**src/rtl/dc_ipu_shr_pipeline_pkg.sv**
```systemverilog
// Shared types and constants for the IPU skid-buffer stage control.
package dc_ipu_shr_pipeline_pkg;

    localparam int unsigned OCC_W = 2;

    typedef enum logic [1:0] {
        PS_EMPTY = 2'd0,
        PS_ONE   = 2'd1,
        PS_TWO   = 2'd2
    } pipe_state_e;

    function automatic logic [OCC_W-1:0] state_occ(input pipe_state_e s);
        case (s)
            PS_EMPTY: return OCC_W'(0);
            PS_ONE:   return OCC_W'(1);
            PS_TWO:   return OCC_W'(2);
            default:  return OCC_W'(0);
        endcase
    endfunction

endpackage

```
**src/rtl/dc_ipu_shr_sat_counter.sv**
```systemverilog
// Saturating up-counter with synchronous clear; built only when
// DC_IPU_PIPELINE_STALL_CNT_EN is defined.
module dc_ipu_shr_sat_counter #(
    parameter int unsigned WIDTH = 16
) (
    input  logic             clk,
    input  logic             nreset,
    input  logic             clr,
    input  logic             inc,
    output logic [WIDTH-1:0] cnt
);

    logic [WIDTH-1:0] cnt_q;

    always_ff @(posedge clk or negedge nreset) begin
        if (!nreset) begin
            cnt_q <= '0;
        end else if (clr) begin
            cnt_q <= '0;
        end else if (inc && (cnt_q != {WIDTH{1'b1}})) begin
            cnt_q <= cnt_q + WIDTH'(1);
        end
    end

    assign cnt = cnt_q;

endmodule

```
**src/rtl/dc_ipu_shr_pipeline_ctrl.sv**
```systemverilog
// Valid/ready control for one skid-buffer stage (main + side register).
// Optional stall counter: define DC_IPU_PIPELINE_STALL_CNT_EN.
module dc_ipu_shr_pipeline_ctrl
    import dc_ipu_shr_pipeline_pkg::*;
#(
    parameter int unsigned STALL_CNT_W = 16
) (
    input  logic                   clk,
    input  logic                   nreset,
    input  logic                   in_valid,
    output logic                   in_ready,
    output logic                   out_valid,
    input  logic                   out_ready,
    input  logic                   flush,
    output logic                   buf_main_en,
    output logic                   buf_side_en,
    output logic                   buf_restore,
    output logic [OCC_W-1:0]       occupancy,
    output logic [STALL_CNT_W-1:0] stall_cnt
);

    pipe_state_e      state_q, state_d;
    logic             in_ready_q, out_valid_q;
    logic [OCC_W-1:0] occ_q;
    logic             acc, pop;

    assign acc = in_valid & in_ready_q;
    assign pop = out_valid_q & out_ready;

    always_comb begin
        state_d     = state_q;
        buf_main_en = 1'b0;
        buf_side_en = 1'b0;
        buf_restore = 1'b0;
        case (state_q)
            PS_EMPTY: begin
                if (acc) begin
                    buf_main_en = 1'b1;
                    state_d     = PS_ONE;
                end
            end
            PS_ONE: begin
                if (acc && pop) begin
                    buf_main_en = 1'b1;
                end else if (acc) begin
                    buf_side_en = 1'b1;
                    state_d     = PS_TWO;
                end else if (pop) begin
                    state_d = PS_EMPTY;
                end
            end
            PS_TWO: begin
                // in_ready is low here, so only a pop can move the stage
                if (pop) begin
                    buf_main_en = 1'b1;
                    buf_restore = 1'b1;
                    state_d     = PS_ONE;
                end
            end
            default: state_d = PS_EMPTY;
        endcase
        if (flush) begin
            state_d     = PS_EMPTY;
            buf_main_en = 1'b0;
            buf_side_en = 1'b0;
            buf_restore = 1'b0;
        end
    end

    // Status outputs are registered from the next state so no ready path crosses the stage.
    always_ff @(posedge clk or negedge nreset) begin
        if (!nreset) begin
            state_q     <= PS_EMPTY;
            in_ready_q  <= 1'b1;
            out_valid_q <= 1'b0;
            occ_q       <= '0;
        end else begin
            state_q     <= state_d;
            in_ready_q  <= (state_d != PS_TWO);
            out_valid_q <= (state_d != PS_EMPTY);
            occ_q       <= state_occ(state_d);
        end
    end

    assign in_ready  = in_ready_q;
    assign out_valid = out_valid_q;
    assign occupancy = occ_q;

`ifdef DC_IPU_PIPELINE_STALL_CNT_EN
    logic stall_inc;

    assign stall_inc = out_valid_q & ~out_ready;

    dc_ipu_shr_sat_counter #(
        .WIDTH (STALL_CNT_W)
    ) u_stall_cnt (
        .clk    (clk),
        .nreset (nreset),
        .clr    (flush),
        .inc    (stall_inc),
        .cnt    (stall_cnt)
    );
`else
    assign stall_cnt = '0;
`endif

endmodule

```
**config.mk**
```make
export PLATFORM = ihp-sg13g2
export DESIGN_NAME = dc_ipu_shr_pipeline_ctrl
export DESIGN_NICKNAME = d
export VERILOG_FILES = /design/src/rtl/dc_ipu_shr_pipeline_pkg.sv /design/src/rtl/dc_ipu_shr_sat_counter.sv /design/src/rtl/dc_ipu_shr_pipeline_ctrl.sv
export SDC_FILE = /design/constraint.sdc
export NUM_CORES = 1
export LEC_CHECK = 0
export BUFFER_PORTS_ARGS = -buffer_cell sg13g2_buf_4
export CAP_MARGIN = 20
export CELL_PAD_IN_SITES_DETAIL_PLACEMENT = 1
export CELL_PAD_IN_SITES_GLOBAL_PLACEMENT = 1
export CORE_AREA = 20 20 83 86
export CTS_CLUSTER_DIAMETER = 150
export CTS_CLUSTER_SIZE = 7
export DETAILED_ROUTE_END_ITERATION = 8
export DIE_AREA = 0 0 103 106
export PLACE_DENSITY = 0.52
export REMOVE_ABC_BUFFERS = 1
export SLEW_MARGIN = 15
export SYNTH_ARGS = -nofsm -noshare
export SYNTH_HDL_FRONTEND = slang
export SYNTH_SLANG_ARGS = --single-unit
export TNS_END_PERCENT = 20
```
**constraint.sdc**
```tcl
create_clock -name clk -period 1.3 [get_ports clk]
set_input_delay 0.065 -clock clk [delete_from_list [all_inputs] [get_ports clk]]
set_output_delay 0.065 -clock clk [all_outputs]
set_load 0.03 [all_outputs]
```
==> results.md, run 1 <==
Placed design:
- The count of buffers from port buffering is 11.
- The estimated wirelength of the detail-placed design is 1.209 mm.
- The placed standard-cell area is 665.9 um2.
- The final estimated routing congestion in global placement is 0.5210.

Routing:
- After the first detailed-routing iteration, the DRC count stood at 11.
- The via count is 233.
- After detailed routing, the average wire length per cell comes to 26.57 um.
- Wires add up to 1.408 mm.
- Summed over all nets, wire length on Metal3 after detailed routing comes to 719 um.
- The pre-antenna-repair detailed-routing pass consisted of 4 iterations.
- The average vias per placed instance is between 4 and 5.
- The Metal2 routed wirelength after detailed routing is 681 um.
- The detail route stage leaves a number of antenna-violating nets equal to 0.
- The DRC violations left is 0.
- The wire length on Metal4 is around 7 um.

Cells and area:
- The total of fill cells in the finished design is 303.
- The antenna diode count is 0.
- The post-route cell area is 693.1 um2.
- Of the cells placed in the final design, the portion with a size suffix greater than 1 is roughly 32%.
- The number of nets in the layout is 60.
- The area growth from synthesis to layout is 34.98%.

Critical path:
- The kind of end point of the critical path is a primary output.
- The count of cells along the worst register-to-register path is 4.
- Counting stages on the worst path, the most repeated cell is nor2b_2.
- In this run the worst path has a maximum fanout of 4.
- In this run the critical register-to-register path is launched from in_ready.
- The data arrival time of the critical path is 0.87 ns.
- Walking the worst path, the cells encountered are nor2b_2 > nor2b_2 > nand2_2 > nor3_1 > buf_4.
- The critical path data required time is ~1.2 ns.
- The start-to-end type of the worst setup path is flip-flop to primary output.
- The terminus of the critical flop-to-flop path is state_q[1].
- The standard cell with the maximum stage delay on the critical path is dfrbpq_1.
- The critical path launch point is in_ready.
- The worst setup path is launched from a flip-flop.
- The worst setup slack for register-to-register paths is around 0.5 ns.
- In this design, the stage delay of the slowest critical-path cell is roughly 0.18 ns.

Global route:
- The first-pass GRT wire length is 2.030 mm.
- The via count of the first global-routing pass is 263.
- The residual overflow from global routing is 0.
- Global routing used 2.033% of the available tracks.
- The initial antenna violation count is 0.
- The largest net degree at the start of global routing is 9.

Floorplan:
- The die covers ~11000 um2.
- 28 I/O pins were placed.
- The region available for standard cell placement spans 3774 um2.
- The total number of placement rows is 16.
- The number of well-tap cells placed is 0.
- The initial core utilization is 13.61%.
- The die is 106 um tall.
- In this run the horizontal extent of the chip is 103 um.

Clocking:
- The clock drives 4 sinks.
- The clock transition at the register clock pins on the worst setup and hold paths after CTS is 0.03 ns.
- The maximum level of the CTS H-tree is 1.
- The clock buffer count from CTS is 3.
- The tree is rooted in a buf_2.
- The total of cells resized after clock tree synthesis is 0.
- The maximum clock path buffer count is 2.
- The clock tree from TritonCTS is built.
- The clock insertion delay at the later pin of the skew report is 0.14 ns.
- The buffers inserted during post-CTS setup optimization is 0.
- The hold buffer count at cts is 0.

STA:
- The number of max-slew violations in the final report is 0.
- Dividing the final minimum period by the clock period gives 72.16%.
- In this run the tightest slew margin relative to its limit is 93.75%.
- The max-fanout violation count came to 0.
- For the final database, setup skew stands at 0.001753 ns.
- The number of hold violations in the final report was 0.
- Setup violations remaining at the end of the flow were counted as 0.
- Static timing analysis puts the maximum clock frequency at 1066 MHz.
- The time the final worst path needs with I/O delays and setup is approximately 0.94 ns.
- For the pin with the worst max-slew slack, the measured transition is 0.1568 ns.
- Setup repair after global routing left no endpoint under its margin.
- The accumulated negative setup slack is 0 ns.

Outcome:
- The run finished with clean final reports.

Run:
- The tool flagged a number of max-cap violations equal to 0.

Min path:
- The hold-critical path endpoint is out_valid.
- In this run the worst hold path is classified as input pin to flip-flop.
- The depth of the worst hold-timing path is 2.
- The worst min-delay path startpoint is flush.

Pwr:
- For this design the static power due to leakage is 188.9 nW.
- The maximum resistive drop on vdd is 1.137 mV.
- The power per standard cell area is 519.7 nW/um2.

Synthesis:
- The warning count from the yosys run is 1.
- For this run, the register share of the synthesized area comes to about two fifths.
- Synthesis produced a netlist whose cell count is 40.
- A synthesized cell averages roughly 13 um2.
- Synthesis instantiated 16 different standard cells from the library.
- Counting flops and latches in the post-synthesis netlist gives 4.
- After synthesis the cells add up to a little over 500 um2.
-- synth_stat cells, drive strengths merged --
| library cell | count | area share, % |
|---|---|---|
| a21oi | 1 | 1.8 |
| a221oi | 2 | 5.7 |
| and2 | 1 | 1.8 |
| buf | 16 | 23 |
| dfrbpq | 4 | 38 |
| inv | 1 | 1.1 |
| nand2 | 2 | 3.5 |
| nand2b | 2 | 3.5 |
| nand3 | 1 | 1.8 |
| nand3b | 2 | 4.9 |
| nor2 | 3 | 4.2 |
| nor2b | 2 | 4.9 |
| nor3 | 1 | 1.8 |
| or4 | 1 | 2.8 |
| tielo | 1 | 1.4 |
-- flip-flops by register name, summed over array words and instances, names as in the netlist --
| name | count |
|---|---|
| in_ready | 1 |
| state_q | 1 |
| occupancy | 1 |
| out_valid | 1 |
-- cells in the final DEF (no fill, tap or decap) --
cell type   n
or4_1       1
nand2b_1    2
nand2_2     1
buf_4      11
nand3b_1    2
nand2_1     1
nand3_1     1
and2_1      1
a21oi_1     1
dfrbpq_1    4
tielo      16
buf_2       3
nor2_1      3
nor2b_2     2
inv_1       1
a221oi_1    2
nor3_1      1
-- cell families after synthesis --
logic type | count (synthesis) | share of synthesized area [%]
buf+inv | 17 | 23.67
simple gates | 15 | 29.33
flops | 4 | 38.16
compound gates | 3 | 7.420
other cells | 1 | 1.413
-- report_power, final --
group | total [W] | internal (W) | switching [W]
Sequential | 0.000189 | 0.000180 | 0.00000865
Combinational | 0.0000940 | 0.0000322 | 0.0000618
Clock | 0.0000771 | 0.0000450 | 0.0000319
-- critical path: cells and delay by family (launching register included) --
| kind | cells | cell delay, ns |
|---|---|---|
| buf+inv | 1 | 0.14 |
| flops | 1 | 0.18 |
| simple gates | 4 | 0.42 |
-- how the worst max path moves through the flow --
stage | to | cells past startpoint
6_report | buf_side_en | 5
5_1_grt | buf_side_en | 5
4_1_cts | buf_side_en | 5
3_5_place_dp | buf_side_en | 6
3_3_place_gp | buf_side_en | 6
2_1_floorplan | occupancy[0] | 4
-- routing by layer --
layer	track usage (%)	share of wire, %	up-vias
Metal5	0	0	-
Metal4	0	0.50	0
Metal3	3.654	51	2
Metal2	4.598	48	102
Metal1	-	-	129
-- cell type report --
type / count / area, um2 / share of cell area, %
Inverter: 1 / 5.443 / 0.7853
Tie cell: 16 / 116.1 / 16.75
Timing Repair Buffer: 11 / 159.7 / 23.04
Sequential cell: 4 / 196.0 / 28.27
Multi-Input combinational cell: 18 / 188.7 / 27.23
Clock buffer: 3 / 27.22 / 3.927
-- through the flow --
step           cells  utilization [%]  hold WS, ns  setup slack (ns)   power, W
2_1_floorplan     39                -       0.1208            0.3164  0.0002497
3_3_place_gp      50            17.64       0.2264            0.4908  0.0002832
3_5_place_dp      50            17.64       0.2300            0.5021  0.0002835
4_1_cts           53            18.37      0.08359            0.3456  0.0003611
5_1_grt           53            18.37      0.07968            0.2739  0.0003798
6_report          53            18.37      0.07920            0.3620  0.0003602
Power figures use the tool's default switching activity.
==> run 2: changes to the inputs <==
- ABC_AREA: not set -> 1
- PLACE_DENSITY: 0.52 -> 0.53
- clock period: 1.3 -> 1 ns (I/O delays scaled with it)
==> run 2 against run 1 <==
Against the previous run:
- via count fell by 14%
- sequential share of layout area shrank 0.93 points
- clock power grew 26%
- critical path type unchanged
- critical endpoint is now buf_main_en
- highest routed layer is now Metal3
==> results.md, run 2 <==
Outcome:
- Outcome: complete, no violations (unchanged).

Routing:
- The wire length on Metal4 is 0 um (was 7 um).
- The DRC violations left is 0 (unchanged).
- The via count is 200 (was 233).
- The final wirelength is 1.346 mm (was 1.408 mm).
- The number of nets with antenna violations after detailed routing is 0 (unchanged).
- The average wire length per cell after detail routing is 24.04 um (was 26.57 um).
- The DRC violation total after the first TritonRoute iteration came to 18 (was 11).
- The Metal2 routed wirelength after detailed routing is 752 um (was 681 um).
- The routed length on Metal3 is 593 um (was 719 um).
- The average vias per placed instance came to 3.571 (was 4.396).
- The iteration count of the initial detailed-routing pass is 2 (was 4).

Synthesis:
- The post-synthesis xor/xnor area fraction is 0% (unchanged).
- The share of cell area taken by muxes after synthesis is 0% (unchanged).
- The count of unique library cells instantiated by Yosys is 15 (was 16).
- The mean post-synth cell area is 12.49 um2 (was 12.84 um2).
- The largest family of logic cells by synthesized area is simple AND/OR/NAND/NOR gates (unchanged).
- The warning count from the yosys run is 1 (unchanged).
- Most instantiated cells after synthesis: buf_1 (16), nor2_2 (5), dfrbpq_1 (4), inv_1 (3), nand2_2 (3) (was buf_1 (16), dfrbpq_1 (4), nor2_1 (3)).
- The top cell type by total area after synthesis is dfrbpq_1 (unchanged).
- The synthesized flop and latch total is 4 (unchanged).
- The cell area after synthesis came to 537.1 um2 (was 513.5 um2).
- The top cell type's share of synthesized area is 36.49% (was 38.16%).
- The most frequently used flop master after synthesis is dfrbpq_1 (unchanged).
- The synthesized instance count was 43 (was 40).
- Main area contributors after synthesis: dfrbpq_1 (36%), buf_1 (22%), nor2_2 (10%) (was dfrbpq_1 (38%), buf_1 (23%), a221oi_1 (5.7%)).
- The share of the synthesized area in compound gates (AO/OA/AOI/OAI) is 2.703% (was 7.420%).
- The sequential-to-total area share from yosys stat is 36.49% (was 38.16%).
- The simple-gate portion of the synthesized area was 31.42% (was 29.33%).
- The most numerous cell in the Yosys netlist is buf_1 (unchanged).

Global route:
- The via count of the first global-routing pass is 242 (was 263).
- The overall global routing resource usage is 1.898% (was 2.033%).
- The largest net degree at the start of global routing is 5 (was 9).
- The first-pass GRT wire length is 1.944 mm (was 2.030 mm).
- The residual overflow from global routing is 0 (unchanged).
- The initial antenna violation count is 0 (unchanged).

Clocking:
- The CTS sink count was 4 (unchanged).
- The clock tree from TritonCTS is built (unchanged).
- The total of cells resized after clock tree synthesis was 0 (unchanged).
- The buffers inserted during post-CTS setup optimization is 0 (unchanged).
- The clock insertion delay at the later pin of the skew report is 0.13 ns (was 0.14 ns).
- The clock tree root buffer cell is buf_2 (unchanged).
- The clock transition at the register clock pins on the worst setup and hold paths after CTS was 0.03 ns (about the same).
- The maximum clock path buffer count came to 2 (unchanged).
- The clock buffer count from CTS came to 3 (unchanged).
- The maximum level of the CTS H-tree was 1 (unchanged).
- The hold buffer count at cts is 0 (unchanged).

Cells and area:
- Most used cells in the layout excluding fill and tap cells: tielo (16), buf_4 (11), nor2_2 (5) (was tielo (16), buf_4 (11), dfrbpq_1 (4)).
- The post-route cell area is 716.7 um2 (was 693.1 um2).
- The area growth from synthesis to layout was 33.45% (was 34.98%).
- The most common cell after layout, fill and taps aside is tielo (unchanged).
- The number of nets in the layout came to 63 (was 60).
- The area used by sequential logic in the layout is 196.0 um2 (unchanged).
- The fraction of layout cells with a size suffix above 1 is 46.43% (was 32.08%).
- The final standard cell count with taps included and fillers excluded is 56 (was 53).
- The antenna diode count was 0 (unchanged).
- The total of fill cells in the finished design is 303 (unchanged).
- The area of the multi-input gates came to 183.3 um2 (was 188.7 um2).

Floorplan:
- The full die area is 10920 um2 (unchanged).
- The number of top-level pins came to 28 (unchanged).
- The total number of placement rows is 16 (unchanged).
- The area of the placeable core is 3774 um2 (unchanged).
- The number of well-tap cells placed is 0 (unchanged).
- The chip width is 103 um (unchanged).
- The height of the die is 106 um (unchanged).
- The initial core utilization came to 14.23% (was 13.61%).

STA:
- The relative slew slack is 94.56% (was 93.75%).
- The accumulated negative setup slack is 0 ns (unchanged).
- Derived from the worst setup path, the maximum achievable clock frequency is 1169 MHz.
- The clock tree skew after final layout was 0.00002973 ns (was 0.001753 ns).
- RSZ-0062 raised after global routing: false (unchanged).
- The actual transition at the worst max-transition pin is 0.1363 ns (was 0.1568 ns).
- The total of endpoints with negative setup slack in the final report is 0 (unchanged).
- The max-fanout violation count is 0 (unchanged).
- The final critical path takes up 85.53% of the cycle.
- The number of hold violations in the final report is 0 (unchanged).
- The clock period could shrink to 0.8553 ns.
- The number of max-slew violations in the final report is 0 (unchanged).

Pwr:
- The power per standard cell area is 697.8 nW/um2 (was 519.7 nW/um2).
- The total power is 0.0005001 W (was 0.0003602 W).
- The leakage power is 187.2 nW (was 188.9 nW).
- The maximum resistive drop on vdd is 4.265 mV (was 1.137 mV).

Placed design:
- The count of buffers from port buffering is 11 (unchanged).
- The estimated wirelength of the detail-placed design came to 1.237 mm (was 1.209 mm).
- The number of cells after detailed placement came to 53 (was 50).
- The final estimated routing congestion in global placement is 0.4901 (was 0.5210).
- The placed standard-cell area is 689.5 um2 (was 665.9 um2).

Critical path:
- The critical path data required time was 0.95 ns (was 1.24 ns).
- The kind of end point of the critical path is a primary output (unchanged).
- The startpoint type of the worst setup path was a flip-flop (unchanged).
- The data arrival time of the critical path is 0.81 ns (was 0.87 ns).
- The largest fanout of any net on the critical path was 3 (was 4).
- The start-to-end type of the worst setup path is flip-flop to primary output (unchanged).

Min path:
- The class of the worst hold path is input pin to async pin (was input pin to flip-flop).

Run:
- The max-capacitance violation count is 0 (unchanged).
==> run 2: area by class of cell <==
| cell class | count | share of cell area (%) |
|---|---|---|
| flip-flops and latches | 4 | 27.34 |
| multi-input cells | 17 | 25.57 |
| repair buffers | 11 | 22.28 |
| tie cells | 16 | 16.20 |
| inverters | 5 | 4.810 |
| clock buffers | 3 | 3.797 |
==> run 2: kinds of logic (layout without fill, tap and decap cells) <==
kind of cell    after synthesis  count (layout)
buf+inv                      21              19
simple gates                 16              16
flops                         4               4
other cells                   1              16
compound gates                1               1
==> run 2: worst max-delay path: stages, from the launching register on <==
cell      delay (ns)
dfrbpq_1        0.21
nand2_2         0.08
nor3_2          0.15
nor2_2          0.08
inv_1           0.04
buf_4           0.10
==> run 2: per-stage QoR <==
stage	hold WS (ns)	setup slack, ns	utilization [%]
after floorplan	0.1470	0.1319	-
after global placement	0.2401	0.2893	18.27
after detailed placement	0.2390	0.2945	18.27
after CTS	0.09710	0.1399	18.99
after global routing	0.09324	0.05445	18.99
final	0.09935	0.1447	18.99
==> run 2: final timing paths <==
kind                            slack, ns      endpoint  cells past startpoint         start
min in group clk                     0.17  occupancy[0]                      4         flush
max in group asynchronous            0.88  occupancy[0]                      1        nreset
worst max register to register       0.31     out_valid                      4     out_valid
worst min-delay path                  0.1    state_q[1]                      1        nreset
worst min register to register       0.43  occupancy[0]                      4  occupancy[0]
worst max-delay path                 0.14   buf_main_en                      5     out_valid
==> run 2: where the power goes <==
| group | total, W | internal [W] | switching [W] |
|---|---|---|---|
| clock | 0.0000970 | 0.0000584 | 0.0000384 |
| sequential | 0.000258 | 0.000243 | 0.0000143 |
| combinational | 0.000145 | 0.0000490 | 0.0000965 |
| total | 0.000500 | 0.000351 | 0.000149 |
==> run 2: per-layer routing <==
metal	GRT usage, %	up-vias	share of wire (%)
Metal5	0	-	0
Metal4	0	0	0
Metal3	3.028	0	44
Metal2	4.828	74	56
Metal1	-	126	-
==> run 3: changes to the inputs <==
- PLACE_DENSITY: 0.53 -> not set
- PLACE_DENSITY_LB_ADDON: not set -> 0.1
- clock period: 1 -> 0.85 ns (I/O delays scaled with it)
==> run 3 against run 2 <==
Against the previous run:
- first-iteration DRC count is 39% lower
- critical path type unchanged
- global-route usage is 0.12 points higher
- largest cell class unchanged
- sequential power is 19% higher
- highest routed layer unchanged
- combinational power is 21% higher
- wire length is 3.6% higher
==> results.md, run 3 (same netlist as run 2, synthesis figures left out) <==
Floorplan:
- The number of well-tap cells placed is 0 (unchanged).
- The total number of placement rows is 16 (unchanged).
- The chip width came to 103 um (unchanged).
- The number of top-level pins was 28 (unchanged).
- The area of the placeable core is 3774 um2 (unchanged).
- The initial core utilization is 14.23% (unchanged).
- The height of the die came to 106 um (unchanged).
- The full die area came to 10920 um2 (unchanged).

Routing:
- The iteration count of the initial detailed-routing pass is 2 (unchanged).
- The average vias per placed instance came to 3.789 (was 3.571).
- The via count is 216 (was 200).
- The DRC violation total after the first TritonRoute iteration was 11 (was 18).
- The average wire length per cell after detail routing is 24.47 um (was 24.04 um).
- The number of nets with antenna violations after detailed routing is 0 (unchanged).
- The final wirelength came to 1.395 mm (was 1.346 mm).
- The DRC violations left is 0 (unchanged).

Critical path:
- The critical path data required time is 0.81 ns (was 0.95 ns).
- The standard cell with the maximum stage delay on the critical path is dfrbpq_2 (was dfrbpq_1).
- The stage delay of the slowest cell on the critical path is 0.20 ns (was 0.21 ns).
- The largest fanout of any net on the critical path is 3 (unchanged).
- The cell family with the largest share of critical-path delay was buffers and inverters (was simple AND/OR/NAND/NOR gates).
- The startpoint type of the worst setup path is a flip-flop (unchanged).
- The kind of end point of the critical path is a primary output (unchanged).
- The data arrival time of the critical path is 0.74 ns (was 0.81 ns).
- The buffering stage count on the worst path with inverters included came to 2 (unchanged).
- Worst path cell trace: nand2_2 > nor3_2 > buf_1 > buf_4 (was nand2_2 > nor3_2 > nor2_2 > inv_1 > buf_4).
- The start-to-end type of the worst setup path is flip-flop to primary output (unchanged).

Clocking:
- The maximum clock path buffer count came to 2 (unchanged).
- The clock buffer count from CTS is 3 (unchanged).
- The clock tree from TritonCTS is built (unchanged).
- The clock transition at the register clock pins on the worst setup and hold paths after CTS was 0.03 ns (about the same).
- The CTS sink count is 4 (unchanged).
- The hold buffer count at cts is 0 (unchanged).
- The clock tree root buffer cell is buf_2 (unchanged).
- The maximum level of the CTS H-tree was 1 (unchanged).
- The clock insertion delay at the later pin of the skew report is 0.14 ns (was 0.13 ns).

STA:
- The clock period could shrink to 0.7794 ns.
- Static timing analysis puts the maximum clock frequency at 1283 MHz.
- RSZ-0062 raised after global routing: false (unchanged).
- The number of hold violations in the final report came to 0 (unchanged).
- The clock tree skew after final layout is 0.003872 ns (was 0.00002973 ns).
- After layout, the worst path uses between 90% and 100% of the clock period.
- The number of max-slew violations in the final report was 0 (unchanged).
- The relative slew slack came to 95.98% (was 94.56%).
- The worst setup slack after layout is 0.07055 ns (was 0.1447 ns).
- The total of endpoints with negative setup slack in the final report is 0 (unchanged).
- The actual transition at the worst max-transition pin is 0.1009 ns (was 0.1363 ns).
- The accumulated negative setup slack came to 0 ns (unchanged).
- The max-fanout violation count is 0 (unchanged).

Global route:
- The first-pass GRT wire length came to 2.037 mm (was 1.944 mm).
- The initial antenna violation count was 0 (unchanged).
- The largest net degree at the start of global routing is 5 (unchanged).
- The residual overflow from global routing is 0 (unchanged).
- The overall global routing resource usage was 2.013% (was 1.898%).
- The via count of the first global-routing pass is 263 (was 242).

Cells and area:
- The area growth from synthesis to layout is 36.49% (was 33.45%).
- The most common cell after layout, fill and taps aside is tielo (unchanged).
- The total of fill cells in the finished design is 304 (was 303).
- The fraction of layout cells with a size suffix above 1 was 52.63% (was 46.43%).
- The antenna diode count is 0 (unchanged).
- The final standard cell count with taps included and fillers excluded was 57 (was 56).
- The number of nets in the layout came to 64 (was 63).
- Most used cells in the layout excluding fill and tap cells: tielo (16), buf_4 (11), nor2_2 (6) (was tielo (16), buf_4 (11), nor2_2 (5)).

Pwr:
- The maximum resistive drop on vdd is 9.993 mV (was 4.265 mV).
- The leakage power was 187.2 nW (about the same).
- The power per standard cell area is 816.5 nW/um2 (was 697.8 nW/um2).

Placed design:
- The count of buffers from port buffering came to 11 (unchanged).
- The worst slack at placement is 0.1583 ns (was 0.2945 ns).
- The final estimated routing congestion in global placement came to 0.5068 (was 0.4901).
- The number of cells after detailed placement came to 53 (unchanged).
- The estimated wirelength of the detail-placed design is 1.277 mm (was 1.237 mm).

Run:
- The max-capacitance violation count is 0 (unchanged).

Outcome:
- Outcome: complete, no violations (unchanged).

Min path:
- The class of the worst hold path is input pin to async pin (unchanged).
==> run 3: cell count changes in the layout (fill, tap and decap cells not counted) <==
| cell | change |
|---|---|
| buf_1 | +1 |
| dfrbpq_1 | -3 |
| dfrbpq_2 | +3 |
| nor2_1 | -1 |
| nor2_2 | +1 |
==> run 3: per-stage QoR <==
step | hold slack, ns | cell area (um2) | power, W | utilization, %
finish | 0.09117 | 733.0 | 0.0005985 | 19.42
global route | 0.08558 | 733.0 | 0.0006306 | 19.42
CTS | 0.09177 | 723.9 | 0.0005930 | 19.18
detailed placement | 0.2358 | 689.5 | 0.0004773 | 18.27
global placement | 0.2371 | 689.5 | 0.0004795 | 18.27
floorplan | 0.1395 | 529.8 | 0.0004134 | -
==> run 3: cell type report <==
type	instances	area, um2	share of cell area [%]
Multi-Input combinational cell	17	186.9	25.50
Sequential cell	4	201.4	27.48
Timing Repair Buffer	12	166.9	22.77
Inverter	5	34.47	4.703
Tie cell	16	116.1	15.84
Clock buffer	3	27.22	3.713
==> run 3: report_power, final <==
part	switching (W)	internal [W]
sequential	0.0000158	0.000291
combinational	0.000117	0.0000592
clock	0.0000469	0.0000688
==> run 3: worst register-to-register path, stage by stage, from the launching register on <==
cell and delay [ns]:
dfrbpq_2 0.21, inv_4 0.04, a21oi_2 0.07, nor2_2 0.05
nor2_2 0.08, nand3_1 0.08
==> run 3: timing repair <==
action                                  4_1_cts  5_1_grt
setup buffers                                 1        0
pin swaps                                     1        4
endpoints found under the setup margin        1        2
gates resized for setup                       0        4
==> run 3: worst paths after layout <==
| kind | startpoint | end | slack [ns] | cells past startpoint |
|---|---|---|---|---|
| max in group asynchronous | nreset | in_ready | 0.73 | 1 |
| setup / recovery | out_valid | buf_restore | 0.07 | 4 |
| hold / removal | nreset | occupancy[0] | 0.09 | 1 |
| setup reg to reg | occupancy[0] | out_valid | 0.20 | 5 |
| hold reg to reg | state_q[1] | occupancy[0] | 0.40 | 3 |
| min in group clk | flush | occupancy[0] | 0.17 | 4 |
==> run 3: metal layers <==
layer / track usage, % / vias up / share of wire [%] / wire (um)
Metal3: 3.094 / 0 / 45 / 626
Metal5: 0 / - / 0 / 0
Metal4: 0 / 0 / 0 / 0
Metal2: 5.287 / 87 / 55 / 768
Metal1: - / 129 / - / -
